File: src/rtl/mul_seq_ctrl_pkg.sv
// ============================================================================
// Module  : mul_seq_ctrl_pkg
// Purpose : Shared types and constants for the sequential multiply unit.
// Revision: 1.0
// ============================================================================
`default_nettype none

package mul_seq_ctrl_pkg;

    localparam int XLEN_DEFAULT = 32;

    // Custom opcode decoded upstream into mul_start.
    localparam logic [6:0] MUL_OPCODE = 7'b1111111;

    typedef enum logic [1:0] {
        ST_IDLE = 2'd0,
        ST_BUSY = 2'd1,
        ST_DONE = 2'd2
    } state_t;

endpackage

`default_nettype wire

File: src/rtl/mul_shift_add_dp.sv
// ============================================================================
// Module  : mul_shift_add_dp
// Purpose : Radix-2 shift-add accumulator producing a 2*XLEN unsigned product.
// Revision: 1.0
// ============================================================================
`default_nettype none

module mul_shift_add_dp
    import mul_seq_ctrl_pkg::*;
#(
    parameter int XLEN = XLEN_DEFAULT
) (
    input  logic            clk,
    input  logic            rst_n,
    input  logic            i_load,
    input  logic            i_step,
    input  logic            i_capture,
    input  logic [XLEN-1:0] i_op_a,
    input  logic [XLEN-1:0] i_op_b,
    output logic [XLEN-1:0] o_prod_hi,
    output logic [XLEN-1:0] o_prod_lo
);

    logic [XLEN-1:0] r_a;
    logic [XLEN-1:0] r_hi;
    logic [XLEN-1:0] r_lo;
    logic [XLEN-1:0] r_prod_hi;
    logic [XLEN-1:0] r_prod_lo;

    logic [XLEN:0]   w_sum;
    logic [XLEN-1:0] w_hi_nxt;
    logic [XLEN-1:0] w_lo_nxt;

    // The adder carry becomes the new MSB of hi as {carry, hi, lo} shifts right.
    always_comb begin
        w_sum    = {1'b0, r_hi} + (r_lo[0] ? {1'b0, r_a} : {(XLEN+1){1'b0}});
        w_hi_nxt = w_sum[XLEN:1];
        w_lo_nxt = {w_sum[0], r_lo[XLEN-1:1]};
    end

    always_ff @(posedge clk or negedge rst_n) begin
        if (!rst_n) begin
            r_a       <= '0;
            r_hi      <= '0;
            r_lo      <= '0;
            r_prod_hi <= '0;
            r_prod_lo <= '0;
        end else begin
            if (i_load) begin
                r_a  <= i_op_a;
                r_hi <= '0;
                r_lo <= i_op_b;
            end else if (i_step) begin
                r_hi <= w_hi_nxt;
                r_lo <= w_lo_nxt;
            end
            if (i_capture) begin
                r_prod_hi <= w_hi_nxt;
                r_prod_lo <= w_lo_nxt;
            end
        end
    end

    assign o_prod_hi = r_prod_hi;
    assign o_prod_lo = r_prod_lo;

endmodule

`default_nettype wire

File: src/rtl/mul_seq_ctrl.sv
// ============================================================================
// Module  : mul_seq_ctrl
// Purpose : Sequencer for a fixed-latency unsigned multiply with pipeline stall.
// Revision: 1.0
// ============================================================================
`default_nettype none

module mul_seq_ctrl
    import mul_seq_ctrl_pkg::*;
#(
    parameter int XLEN       = XLEN_DEFAULT,
    parameter int MUL_CYCLES = XLEN
) (
    input  logic            clk,
    input  logic            rst_n,
    input  logic            i_mul_start,
    input  logic            i_flush,
    input  logic [XLEN-1:0] i_op_a,
    input  logic [XLEN-1:0] i_op_b,
    output logic            o_stall,
    output logic            o_busy,
    output logic            o_done,
    output logic [XLEN-1:0] o_prod_lo,
    output logic [XLEN-1:0] o_prod_hi
);

    localparam int            CW     = (MUL_CYCLES > 1) ? $clog2(MUL_CYCLES) : 1;
    localparam logic [CW-1:0] C_LAST = CW'(MUL_CYCLES - 1);

    state_t        r_state;
    state_t        w_state_nxt;
    logic [CW-1:0] r_cnt;
    logic          w_load;
    logic          w_step;
    logic          w_capture;

    always_ff @(posedge clk or negedge rst_n) begin
        if (!rst_n) begin
            r_state <= ST_IDLE;
            r_cnt   <= '0;
        end else begin
            r_state <= w_state_nxt;
            if (w_load) begin
                r_cnt <= '0;
            end else if (w_step) begin
                r_cnt <= r_cnt + CW'(1);
            end
        end
    end

    // A start seen in DONE belongs to the retiring instruction, so only IDLE accepts.
    always_comb begin
        w_state_nxt = r_state;
        w_load      = 1'b0;
        w_step      = 1'b0;
        w_capture   = 1'b0;
        case (r_state)
            ST_IDLE: begin
                if (i_mul_start && !i_flush) begin
                    w_load      = 1'b1;
                    w_state_nxt = ST_BUSY;
                end
            end
            ST_BUSY: begin
                if (i_flush) begin
                    w_state_nxt = ST_IDLE;
                end else begin
                    w_step = 1'b1;
                    if (r_cnt == C_LAST) begin
                        w_capture   = 1'b1;
                        w_state_nxt = ST_DONE;
                    end
                end
            end
            ST_DONE: begin
                w_state_nxt = ST_IDLE;
            end
            default: begin
                w_state_nxt = ST_IDLE;
            end
        endcase
    end

    // Stall is raised in the accepting cycle itself so the PC never advances past it.
    assign o_stall = rst_n & (w_load | (r_state == ST_BUSY));
    assign o_busy  = (r_state == ST_BUSY);
    assign o_done  = (r_state == ST_DONE);

    mul_shift_add_dp #(
        .XLEN (XLEN)
    ) u_dp (
        .clk       (clk),
        .rst_n     (rst_n),
        .i_load    (w_load),
        .i_step    (w_step),
        .i_capture (w_capture),
        .i_op_a    (i_op_a),
        .i_op_b    (i_op_b),
        .o_prod_hi (o_prod_hi),
        .o_prod_lo (o_prod_lo)
    );

endmodule

`default_nettype wire

File: config.mk
export PLATFORM = ihp-sg13g2
export DESIGN_NAME = mul_seq_ctrl
export DESIGN_NICKNAME = d
export VERILOG_FILES = /design/src/rtl/mul_seq_ctrl_pkg.sv /design/src/rtl/mul_shift_add_dp.sv /design/src/rtl/mul_seq_ctrl.sv
export SDC_FILE = /design/constraint.sdc
export NUM_CORES = 1
export LEC_CHECK = 0
export BUFFER_PORTS_ARGS = -buffer_cell sg13g2_buf_2
export CAP_MARGIN = 5
export CORE_MARGIN = 17
export CORE_UTILIZATION = 46
export DETAILED_ROUTE_END_ITERATION = 12
export GPL_ROUTABILITY_DRIVEN = 1
export PLACE_DENSITY = 0.75
export SYNTH_ARGS = -nofsm -noshare
export SYNTH_HDL_FRONTEND = slang
export SYNTH_SLANG_ARGS = --single-unit
File: constraint.sdc
create_clock -name clk -period 2.2 [get_ports clk]
set_input_delay 0.44 -clock clk [delete_from_list [all_inputs] [get_ports clk]]
set_output_delay 0.44 -clock clk [all_outputs]
set_load 0.05 [all_outputs]
==> results of run 1 <==
==> what timing repair did <==
action / 4_1_cts / 5_1_grt
setup buffers: 2 / 5
gates resized for setup: 1 / 8
pin swaps: 1 / 7
setup endpoints to repair: 5 / 17
==> critical path, stage by stage (launching register included) <==
cell and delay, ns:
dfrbpq_2 0.24, buf_8 0.11, buf_2 0.12, nand2_1 0.07, xor2_1 0.12, inv_1 0.05
nand4_1 0.11, buf_4 0.11, a221oi_1 0.24, nor2_1 0.14, a221oi_1 0.24, a21oi_1 0.11
o21ai_1 0.06, xnor2_1 0.14, o21ai_1 0.08
==> state kept, by name, summed over array words and instances, names as in the netlist <==
name	count
r_cnt	5
r_state	2
u_dp.o_prod_hi	32
u_dp.o_prod_lo	32
u_dp.r_a	32
u_dp.r_hi	32
u_dp.r_lo	32
==> layer usage <==
metal | vias to the layer above | share of wire | global-route usage
Metal1 | 4593 | - | -
Metal2 | 3938 | 0.54 | 0.231
Metal3 | 231 | 0.42 | 0.133
Metal4 | 5 | 0.038 | 0.00113
Metal5 | - | 0.00036 | 0
==> area by class of cell <==
| class | instances | area, um^2 | area share |
|---|---|---|---|
| multi-input cells | 861 | 8640 | 0.411 |
| flip-flops and latches | 167 | 8180 | 0.389 |
| inverters | 25 | 138 | 0.00656 |
| clock buffers | 49 | 1500 | 0.0715 |
| clock inverters | 7 | 38.1 | 0.00181 |
| repair buffers | 301 | 2530 | 0.120 |
==> cell usage after synthesis <==
cell type	instances	area share
o21ai_1	174	0.088
nand2_1	168	0.068
dfrbpq_1	167	0.45
buf_1	69	0.028
a21oi_1	65	0.033
mux2_1	55	0.055
and2_1	51	0.026
nor2_1	50	0.020
nor2b_1	43	0.022
xnor2_1	43	0.035
a22oi_1	42	0.025
nand3_1	37	0.019
buf_2	34	0.017
xor2_1	30	0.024
inv_1	25	0.0076
nand4_1	22	0.013
nand2b_1	13	0.0066
a221oi_1	12	0.0097
or2_1	12	0.0060
a21o_1	10	0.0071
and3_1	7	0.0049
buf_4	7	0.0056
nor3_1	7	0.0035
buf_8	6	0.0079
nand3b_1	4	0.0028
nor4_1	4	0.0024
and4_1	3	0.0024
or3_1	3	0.0021
or4_1	3	0.0024
and2_2	1	0.00060
nand2_2	1	0.00060
nand2b_2	1	0.00081
==> power breakdown <==
group | internal [mW] | switching [mW]
logic | 1.04 | 1.40
clock network | 2.16 | 1.02
registers | 4.78 | 0.411
total | 7.99 | 2.83
==> metrics by stage <==
stage          cells  area, um^2  utilization
5_1_grt         1410       21000        0.553
3_3_place_gp    1347       19400        0.510
3_5_place_dp    1347       19400        0.510
6_report        1410       21000        0.553
4_1_cts         1405       21000        0.551
2_1_floorplan   1169       18000            -
==> cells by family (layout without fill, tap and decap cells) <==
kind of cell / after synthesis / after routing
DFF: 167 / 167
muxes: 55 / 55
and+or+nand+nor: 430 / 430
xor gates and xnor gates: 73 / 73
buffers and inverters: 141 / 382
AOI/OAI and AO/OA: 303 / 303
==> worst max-delay path by stage <==
stage	start	to	slack [ns]	depth (start not counted)
2_1_floorplan	r_state[0]	u_dp.o_prod_lo[10]	0.29	10
3_5_place_dp	u_dp.r_lo[0]	u_dp.o_prod_hi[29]	-0.004	14
6_report	u_dp.r_lo[0]	u_dp.o_prod_hi[16]	0.12	14
5_1_grt	u_dp.r_lo[0]	u_dp.r_hi[29]	-0.001	14
3_3_place_gp	u_dp.r_lo[0]	u_dp.o_prod_hi[23]	0.10	14
4_1_cts	u_dp.r_lo[0]	u_dp.r_hi[28]	0.04	12
==> flow_summary.json, run 1 <==
{
  "crit_type": "reg2reg",
  "timing.slew.headroom": 0.764,
  "fmax_ghz": 0.481,
  "drt-metal2-wl_um": 19900,
  "vias": 8767,
  "hold_violations": 0,
  "wl_per_cell_um": 25.9,
  "worst_setup_path_end_kind": "flip-flop",
  "syn_inst": 1169,
  "status": "finished, violations left",
  "num_antenna_cells": 0,
  "maxCapViolCount": 0,
  "r2r_cells": 14,
  "cts_tree": "done",
  "die_h_um": 232,
  "ys_types": 32,
  "power_density_mw_per_mm2": 514,
  "violations": "fanout limit",
  "start_util": 0.473,
  "synth.avg_cell_area_um2": 15.4,
  "final_nets": 1473,
  "setup_ws_ns": 0.121,
  "drv_fanout": 1,
  "arrival_ns": 2.32,
  "hold_start": "i_op_b[13]",
  "finClkSkew_ns": 0.00766,
  "fin_crit_ns": 2.08,
  "grt_max_degree": 17,
  "leakagePower_nw": 1180,
  "setup_violations": 0,
  "synth_compound_gate_area_share": 0.163,
  "drt_pass1_iterations": 6,
  "period_share": 0.945,
  "critPathLaunchType": "flip-flop",
  "layout_commonest_cell": "o21ai_1",
  "avgViaCountPerCell": 6.22,
  "reg2reg_from": "u_dp.r_lo[0]",
  "synth-seq-area-share": 0.455,
  "drv_slew": 0,
  "postCtsHoldBufs": 0,
  "whs_ns": 0.227,
  "die-area_mm2": 0.0537,
  "whs_endpoint": "u_dp.r_lo[13]",
  "drc": 0,
  "grt_pass1_wl_um": 57400,
  "synth.net_count": 1237,
  "tap_cells": 0,
  "drive_gt1_frac": 0.155,
  "reg2reg_to": "u_dp.o_prod_hi[16]",
  "grt_usage": 0.0885,
  "grt_pass1_vias": 8804,
  "syn_area_mm2": 0.0180,
  "synth_xor_area_frac": 0.0589,
  "peakVddDrop_v": 0.0166,
  "reg2reg_slack_ns": 0.12,
  "pre_cts_slack_ns": -0.00393,
  "routabilityCongestion": 0.547,
  "numCtsBuffers": 49,
  "ant_nets": 0,
  "overflow": 0,
  "dr_wl_metal3_um": 15200,
  "cts.sinks": 167,
  "htree_levels": 5,
  "clk_pin_slew_ns": 0.03,
  "synth-warning-count": 1,
  "drt_iter0_markers": 475,
  "row_count": 51,
  "die_x_um": 232,
  "syn_to_final_growth_pct": 16.9,
  "root_buffer": "buf_8",
  "clk_latency_ns": 0.37,
  "place_hpwl_um": 28200,
  "tns_ns": 0,
  "synth_mux_area_frac": 0.0554,
  "io_buffers": 134,
  "finalPower_mw": 10.8,
  "num-fill-cells": 2143,
  "cp.required_ns": 2.44,
  "final_cell_mix": "o21ai_1 (174), nand2_1 (167), dfrbpq_1 (165), buf_2 (156), buf_1 (140)",
  "route.metal4.wl_um": 1380,
  "antenna_found_initial": 0,
  "worstMarginPinSlew_ns": 0.591,
  "io_pins": 135,
  "finalWirelength_um": 36500,
  "synthSimpleGateAreaFrac": 0.203,
  "hp-class": "in2reg",
  "cts_max_path_buffers": 3,
  "ys_ff_latch": 167,
  "rsz0062_at_grt": "yes",
  "whs_path_depth": 3,
  "critical_path.max_fanout": 8,
  "synth_comb_area_leader": "simple AND/OR/NAND/NOR gates",
  "placeableCoreArea_mm2": 0.0380
}
(Power assumes the default switching activity.)
==> run 2, diff against run 1 <==
--- a/config.mk
+++ b/config.mk
@@ -5,13 +5,14 @@
 export SDC_FILE = /design/constraint.sdc
 export NUM_CORES = 1
 export LEC_CHECK = 0
+export ABC_AREA = 1
 export BUFFER_PORTS_ARGS = -buffer_cell sg13g2_buf_2
 export CAP_MARGIN = 5
 export CORE_MARGIN = 17
 export CORE_UTILIZATION = 46
 export DETAILED_ROUTE_END_ITERATION = 12
 export GPL_ROUTABILITY_DRIVEN = 1
-export PLACE_DENSITY = 0.75
+export PLACE_DENSITY = 0.76
 export SYNTH_ARGS = -nofsm -noshare
 export SYNTH_HDL_FRONTEND = slang
 export SYNTH_SLANG_ARGS = --single-unit
==> flow_summary.json, run 2 <==
{
  "yosysMostFrequentCell": "dfrbpq_1",
  "peakVddDrop_v": 0.0113,
  "stdcell_area_mm2": 0.0186,
  "die_x_um": 213,
  "drt_iter0_markers": 428,
  "ys_ff_latch": 167,
  "syn_area_mm2": 0.0147,
  "die_h_um": 213,
  "worstMarginPinSlew_ns": 0.281,
  "io_buffers": 134,
  "dpl_cell_area_mm2": 0.0165,
  "hold_start": "i_op_a[21]",
  "drv_fanout": 1,
  "tap_cells": 0,
  "root_buffer": "buf_8",
  "hold_violations": 0,
  "syn_to_final_growth_pct": 26.5,
  "row_count": 46,
  "final_nets": 1301,
  "finalPower_mw": 10.1,
  "routabilityCongestion": 0.543,
  "finClkSkew_ns": 0.00721,
  "drv_slew": 0,
  "vias": 7232,
  "rsz0062_at_grt": "yes",
  "place_hpwl_um": 22700,
  "critPathLaunchType": "flip-flop",
  "violations": "fanout limit, setup timing",
  "drive_gt1_frac": 0.210,
  "drt-metal2-wl_um": 15800,
  "synth-warning-count": 1,
  "crit_type": "reg2reg",
  "hp-class": "in2reg",
  "setup_violations": 30,
  "yosysTopAreaCell": "dfrbpq_1",
  "htree_levels": 5,
  "ant_nets": 0,
  "grt_pass1_wl_um": 49500,
  "final_cell_mix": "buf_1 (189), dfrbpq_1 (166), buf_2 (143), inv_1 (110), nor2_1 (106)",
  "drc": 0,
  "synth-seq-area-share": 0.556,
  "finalWirelength_um": 31300,
  "cts_max_path_buffers": 3,
  "cp.required_ns": 2.44,
  "start_util": 0.474,
  "period_share": 1.16,
  "layout_commonest_cell": "buf_1",
  "path_common_cell": "nand2_2",
  "syn_inst": 886,
  "cts_tree": "done",
  "antenna_found_initial": 0,
  "ys_types": 28,
  "yosys_most_used_dff": "dfrbpq_1",
  "cts.sinks": 167,
  "cp.buffers_inverters": 2,
  "leakagePower_nw": 917,
  "cpPeakStageDelay_ns": 0.25,
  "fmax_ghz": 0.392,
  "num-fill-cells": 1573,
  "synth.avg_cell_area_um2": 16.6,
  "worst_setup_path_end_kind": "flip-flop",
  "grt_usage": 0.0937,
  "whs_ns": 0.245,
  "synth_top_area_frac": 0.556,
  "overflow": 0,
  "clk_latency_ns": 0.37,
  "wl_per_cell_um": 25.3,
  "drt_pass1_iterations": 4,
  "critical_path.max_fanout": 6,
  "route.metal4.wl_um": 1190,
  "num_antenna_cells": 0,
  "dr_wl_metal3_um": 14200,
  "power_density_mw_per_mm2": 543,
  "arrival_ns": 2.79,
  "timing.slew.headroom": 0.888,
  "synth.net_count": 954,
  "die-area_mm2": 0.0453,
  "postCtsHoldBufs": 0,
  "numCtsBuffers": 49,
  "placeableCoreArea_mm2": 0.0310,
  "netlist_top_cells_count": "dfrbpq_1 (167), nor2_1 (106), inv_1 (103), a21oi_1 (102), o21ai_1 (76)",
  "setup_ws_ns": -0.352,
  "fin_crit_ns": 2.55,
  "maxCapViolCount": 0,
  "grt_max_degree": 17,
  "path_delay_family": "simple AND/OR/NAND/NOR gates",
  "reg2reg_from": "u_dp.r_lo[0]",
  "synth_area_leaders": "dfrbpq_1 (56%), a21oi_1 (6.3%), nor2_1 (5.2%), o21ai_1 (4.7%), inv_1 (3.8%)",
  "grt_pass1_vias": 7603,
  "tns_ns": -6.54,
  "cpMaxStageDelayCell": "dfrbpq_2",
  "clk_pin_slew_ns": 0.03,
  "avgViaCountPerCell": 5.84,
  "cp-startpoint": "u_dp.r_lo[0]",
  "io_pins": 135,
  "status": "finished, violations left",
  "post-route-util": 0.600
}
==> run 2: logic make-up after synthesis <==
logic type | Yosys count | synth area share
and+or+nand+nor | 307 | 0.173
AOI/OAI and AO/OA | 212 | 0.136
DFF | 167 | 0.556
buffers and inverters | 145 | 0.0741
muxes | 28 | 0.0346
xor gates and xnor gates | 27 | 0.0266
==> run 2: per-stage QoR <==
| step | instances | worst slack, ns |
|---|---|---|
| floorplan | 886 | -0.0376 |
| global placement | 1125 | -0.135 |
| detailed placement | 1125 | -0.198 |
| CTS | 1254 | -0.156 |
| global route | 1238 | -0.537 |
| finish | 1238 | -0.352 |
==> run 2: report_power, final <==
group / total (mW) / internal (mW) / switching (mW)
Clock: 3.18 / 2.17 / 1.01
Combinational: 1.98 / 0.774 / 1.20
Sequential: 4.97 / 4.77 / 0.198
==> run 2: worst paths after layout <==
| check | end | slack (ns) | cells after the start |
|---|---|---|---|
| worst max-delay path | u_dp.r_hi[27] | -0.35 | 35 |
| worst min-delay path | u_dp.r_a[21] | 0.25 | 3 |
| worst max register to register | u_dp.r_hi[27] | -0.35 | 35 |
| worst min register to register | u_dp.r_hi[17] | 0.29 | 2 |
| max in group asynchronous | r_cnt[1] | 1.10 | 5 |
| min in group asynchronous | u_dp.o_prod_lo[16] | 0.59 | 3 |
==> run 2: what timing repair did <==
action | in CTS | in global routing
endpoints found under the setup margin | 22 | 40
setup buffers | 73 | 21
pin swaps | 2 | 13
resized for setup | 12 | 17
==> run 2: metal layers <==
| layer | vias up | share of wire | global-route usage |
|---|---|---|---|
| Metal5 | - | 0.00054 | 0 |
| Metal4 | 3 | 0.038 | 0.00437 |
| Metal3 | 206 | 0.46 | 0.153 |
| Metal2 | 3278 | 0.51 | 0.225 |
| Metal1 | 3745 | - | - |
==> run 2: final cells by class <==
cell class	instances	area (um^2)	area share
inverter	104	579	0.0311
clock inverter	7	38.1	0.00205
clock buffer	49	1500	0.0808
timing repair buffer	337	2780	0.149
sequential	167	8180	0.439
multi-input combinational	574	5540	0.297
==> run 2: worst register-to-register path, delay by kind of cell (launching register included) <==
family	cells	stage delay, ns
AOI/OAI and AO/OA	1	0.04
and+or+nand+nor	31	1.85
buffers and inverters	2	0.19
xor gates and xnor gates	1	0.11
DFF	1	0.25
==> run 3, diff against run 2 <==
--- a/config.mk
+++ b/config.mk
@@ -12,7 +12,7 @@
 export CORE_UTILIZATION = 46
 export DETAILED_ROUTE_END_ITERATION = 12
 export GPL_ROUTABILITY_DRIVEN = 1
-export PLACE_DENSITY = 0.76
+export PLACE_DENSITY = 0.79
 export SYNTH_ARGS = -nofsm -noshare
 export SYNTH_HDL_FRONTEND = slang
 export SYNTH_SLANG_ARGS = --single-unit
==> constraint.sdc (replaced) <==
create_clock -name clk -period 2.3 [get_ports clk]
set_input_delay 0.46 -clock clk [delete_from_list [all_inputs] [get_ports clk]]
set_output_delay 0.46 -clock clk [all_outputs]
set_load 0.05 [all_outputs]
==> flow_summary.json, run 3 (same netlist as run 2, synthesis figures left out) <==
{
  "die_h_um": 213,
  "grt_pass1_vias": 7625,
  "fin_cells": 1247,
  "start_util": 0.474,
  "hold_violations": 0,
  "io_buffers": 134,
  "critPathLaunchType": "flip-flop",
  "crit_type": "reg2reg",
  "root_buffer": "buf_8",
  "cts_max_path_buffers": 3,
  "drt_iter0_markers": 350,
  "num-fill-cells": 1558,
  "period_share": 1.12,
  "clk_latency_ns": 0.37,
  "hp-class": "in2reg",
  "whs_endpoint": "u_dp.r_a[20]",
  "ant_nets": 0,
  "timing.slew.headroom": 0.899,
  "syn_to_final_growth_pct": 26.6,
  "drt_pass1_iterations": 5,
  "drv_slew": 0,
  "maxCapViolCount": 0,
  "drv_fanout": 1,
  "worstMarginPinSlew_ns": 0.254,
  "rsz0062_at_grt": "yes",
  "numCtsBuffers": 49,
  "grt_max_degree": 17,
  "peakVddDrop_v": 0.0101,
  "cp.required_ns": 2.55,
  "cpPeakStageDelay_ns": 0.23,
  "final_nets": 1309,
  "vias": 7220,
  "whs_ns": 0.268,
  "r2r_cells": 37,
  "place_hpwl_um": 22700,
  "pre_cts_slack_ns": -0.187,
  "placeableCoreArea_mm2": 0.0310,
  "layout_commonest_cell": "buf_1",
  "tap_cells": 0,
  "antenna_found_initial": 0,
  "avgViaCountPerCell": 5.79,
  "fin_crit_ns": 2.57,
  "grt_usage": 0.0956,
  "num_antenna_cells": 0,
  "reg2reg_to": "u_dp.o_prod_hi[29]",
  "drc": 0,
  "finalPower_mw": 9.65,
  "arrival_ns": 2.82,
  "io_pins": 135,
  "fmax_ghz": 0.389,
  "reg2reg_slack_ns": -0.27,
  "leakagePower_nw": 917,
  "path_common_cell": "nand2_2",
  "critical_path.max_fanout": 6,
  "drive_gt1_frac": 0.205,
  "wl_per_cell_um": 25.5,
  "setup_violations": 24,
  "power_density_mw_per_mm2": 518,
  "cts_tree": "done",
  "dp_cells": 1114,
  "postCtsHoldBufs": 0,
  "overflow": 0,
  "setup_ws_ns": -0.270,
  "grt_pass1_wl_um": 50200,
  "die-area_mm2": 0.0453,
  "htree_levels": 5,
  "finalWirelength_um": 31800,
  "violations": "fanout limit, setup timing",
  "clk_pin_slew_ns": 0.03,
  "final_cell_mix": "buf_1 (199), dfrbpq_1 (166), buf_2 (144), inv_1 (110), nor2_1 (106)",
  "cpMaxStageDelayCell": "dfrbpq_2",
  "routabilityCongestion": 0.543,
  "cts.sinks": 167,
  "die_x_um": 213,
  "worst_setup_path_end_kind": "flip-flop",
  "tns_ns": -4.20,
  "status": "finished, violations left",
  "whs_path_depth": 3,
  "row_count": 46,
  "reg2reg_from": "u_dp.r_lo[0]",
  "hold_start": "i_op_a[20]",
  "finClkSkew_ns": 0.00631
}
==> run 3: changes by cell type in the layout (fill, tap and decap cells not counted), sizes merged <==
cell and delta:
buf +9
==> run 3: routing by layer <==
metal / routed length [um] / part of all wire / global-route usage / up-vias
Metal4: 1610 / 0.051 / 0.00777 / 0
Metal5: 0 / 0 / 0 / -
Metal1: - / - / - / 3764
Metal2: 16100 / 0.51 / 0.232 / 3233
Metal3: 14000 / 0.44 / 0.151 / 223
==> run 3: report_power, final <==
group | switching (mW) | internal, mW
Combinational | 1.16 | 0.709
Clock | 0.958 | 2.08
Sequential | 0.187 | 4.56
==> run 3: final cells by class <==
| type | count | area, um^2 | area share |
|---|---|---|---|
| repair buffers | 345 | 2810 | 0.151 |
| clock inverters | 7 | 38.1 | 0.00204 |
| flip-flops and latches | 167 | 8180 | 0.439 |
| multi-input cells | 574 | 5520 | 0.296 |
| inverters | 104 | 579 | 0.0310 |
| clock buffers | 50 | 1510 | 0.0811 |
==> run 3: repair_timing <==
| item | in CTS | in global routing |
|---|---|---|
| pin swaps | 2 | 15 |
| gates resized for setup | 13 | 12 |
| setup buffers | 96 | 21 |
| endpoints found under the setup margin | 19 | 40 |
| gates cloned | 0 | 0 |
==> run 3: how the worst max path moves through the flow <==
stage	end	startpoint	slack [ns]
after global routing	u_dp.o_prod_hi[28]	u_dp.r_lo[0]	-0.51
after detailed placement	u_dp.o_prod_hi[31]	u_dp.r_lo[0]	-0.19
after CTS	u_dp.r_hi[28]	u_dp.r_lo[0]	-0.13
after global placement	u_dp.r_hi[31]	u_dp.r_lo[0]	-0.07
after floorplan	u_dp.o_prod_hi[31]	u_dp.r_lo[0]	0.02
final	u_dp.o_prod_hi[29]	u_dp.r_lo[0]	-0.27
==> run 3: critical path: cells and delay by family (launching register included) <==
family | cells | cell delay [ns]
buffers and inverters | 3 | 0.26
DFF | 1 | 0.23
and+or+nand+nor | 34 | 1.97
==> run 3: through the flow <==
step / area (um^2) / util
global placement: 16400 / 0.529
CTS: 18700 / 0.603
global route: 18600 / 0.601
detailed placement: 16400 / 0.529
finish: 18600 / 0.601
floorplan: 14700 / -
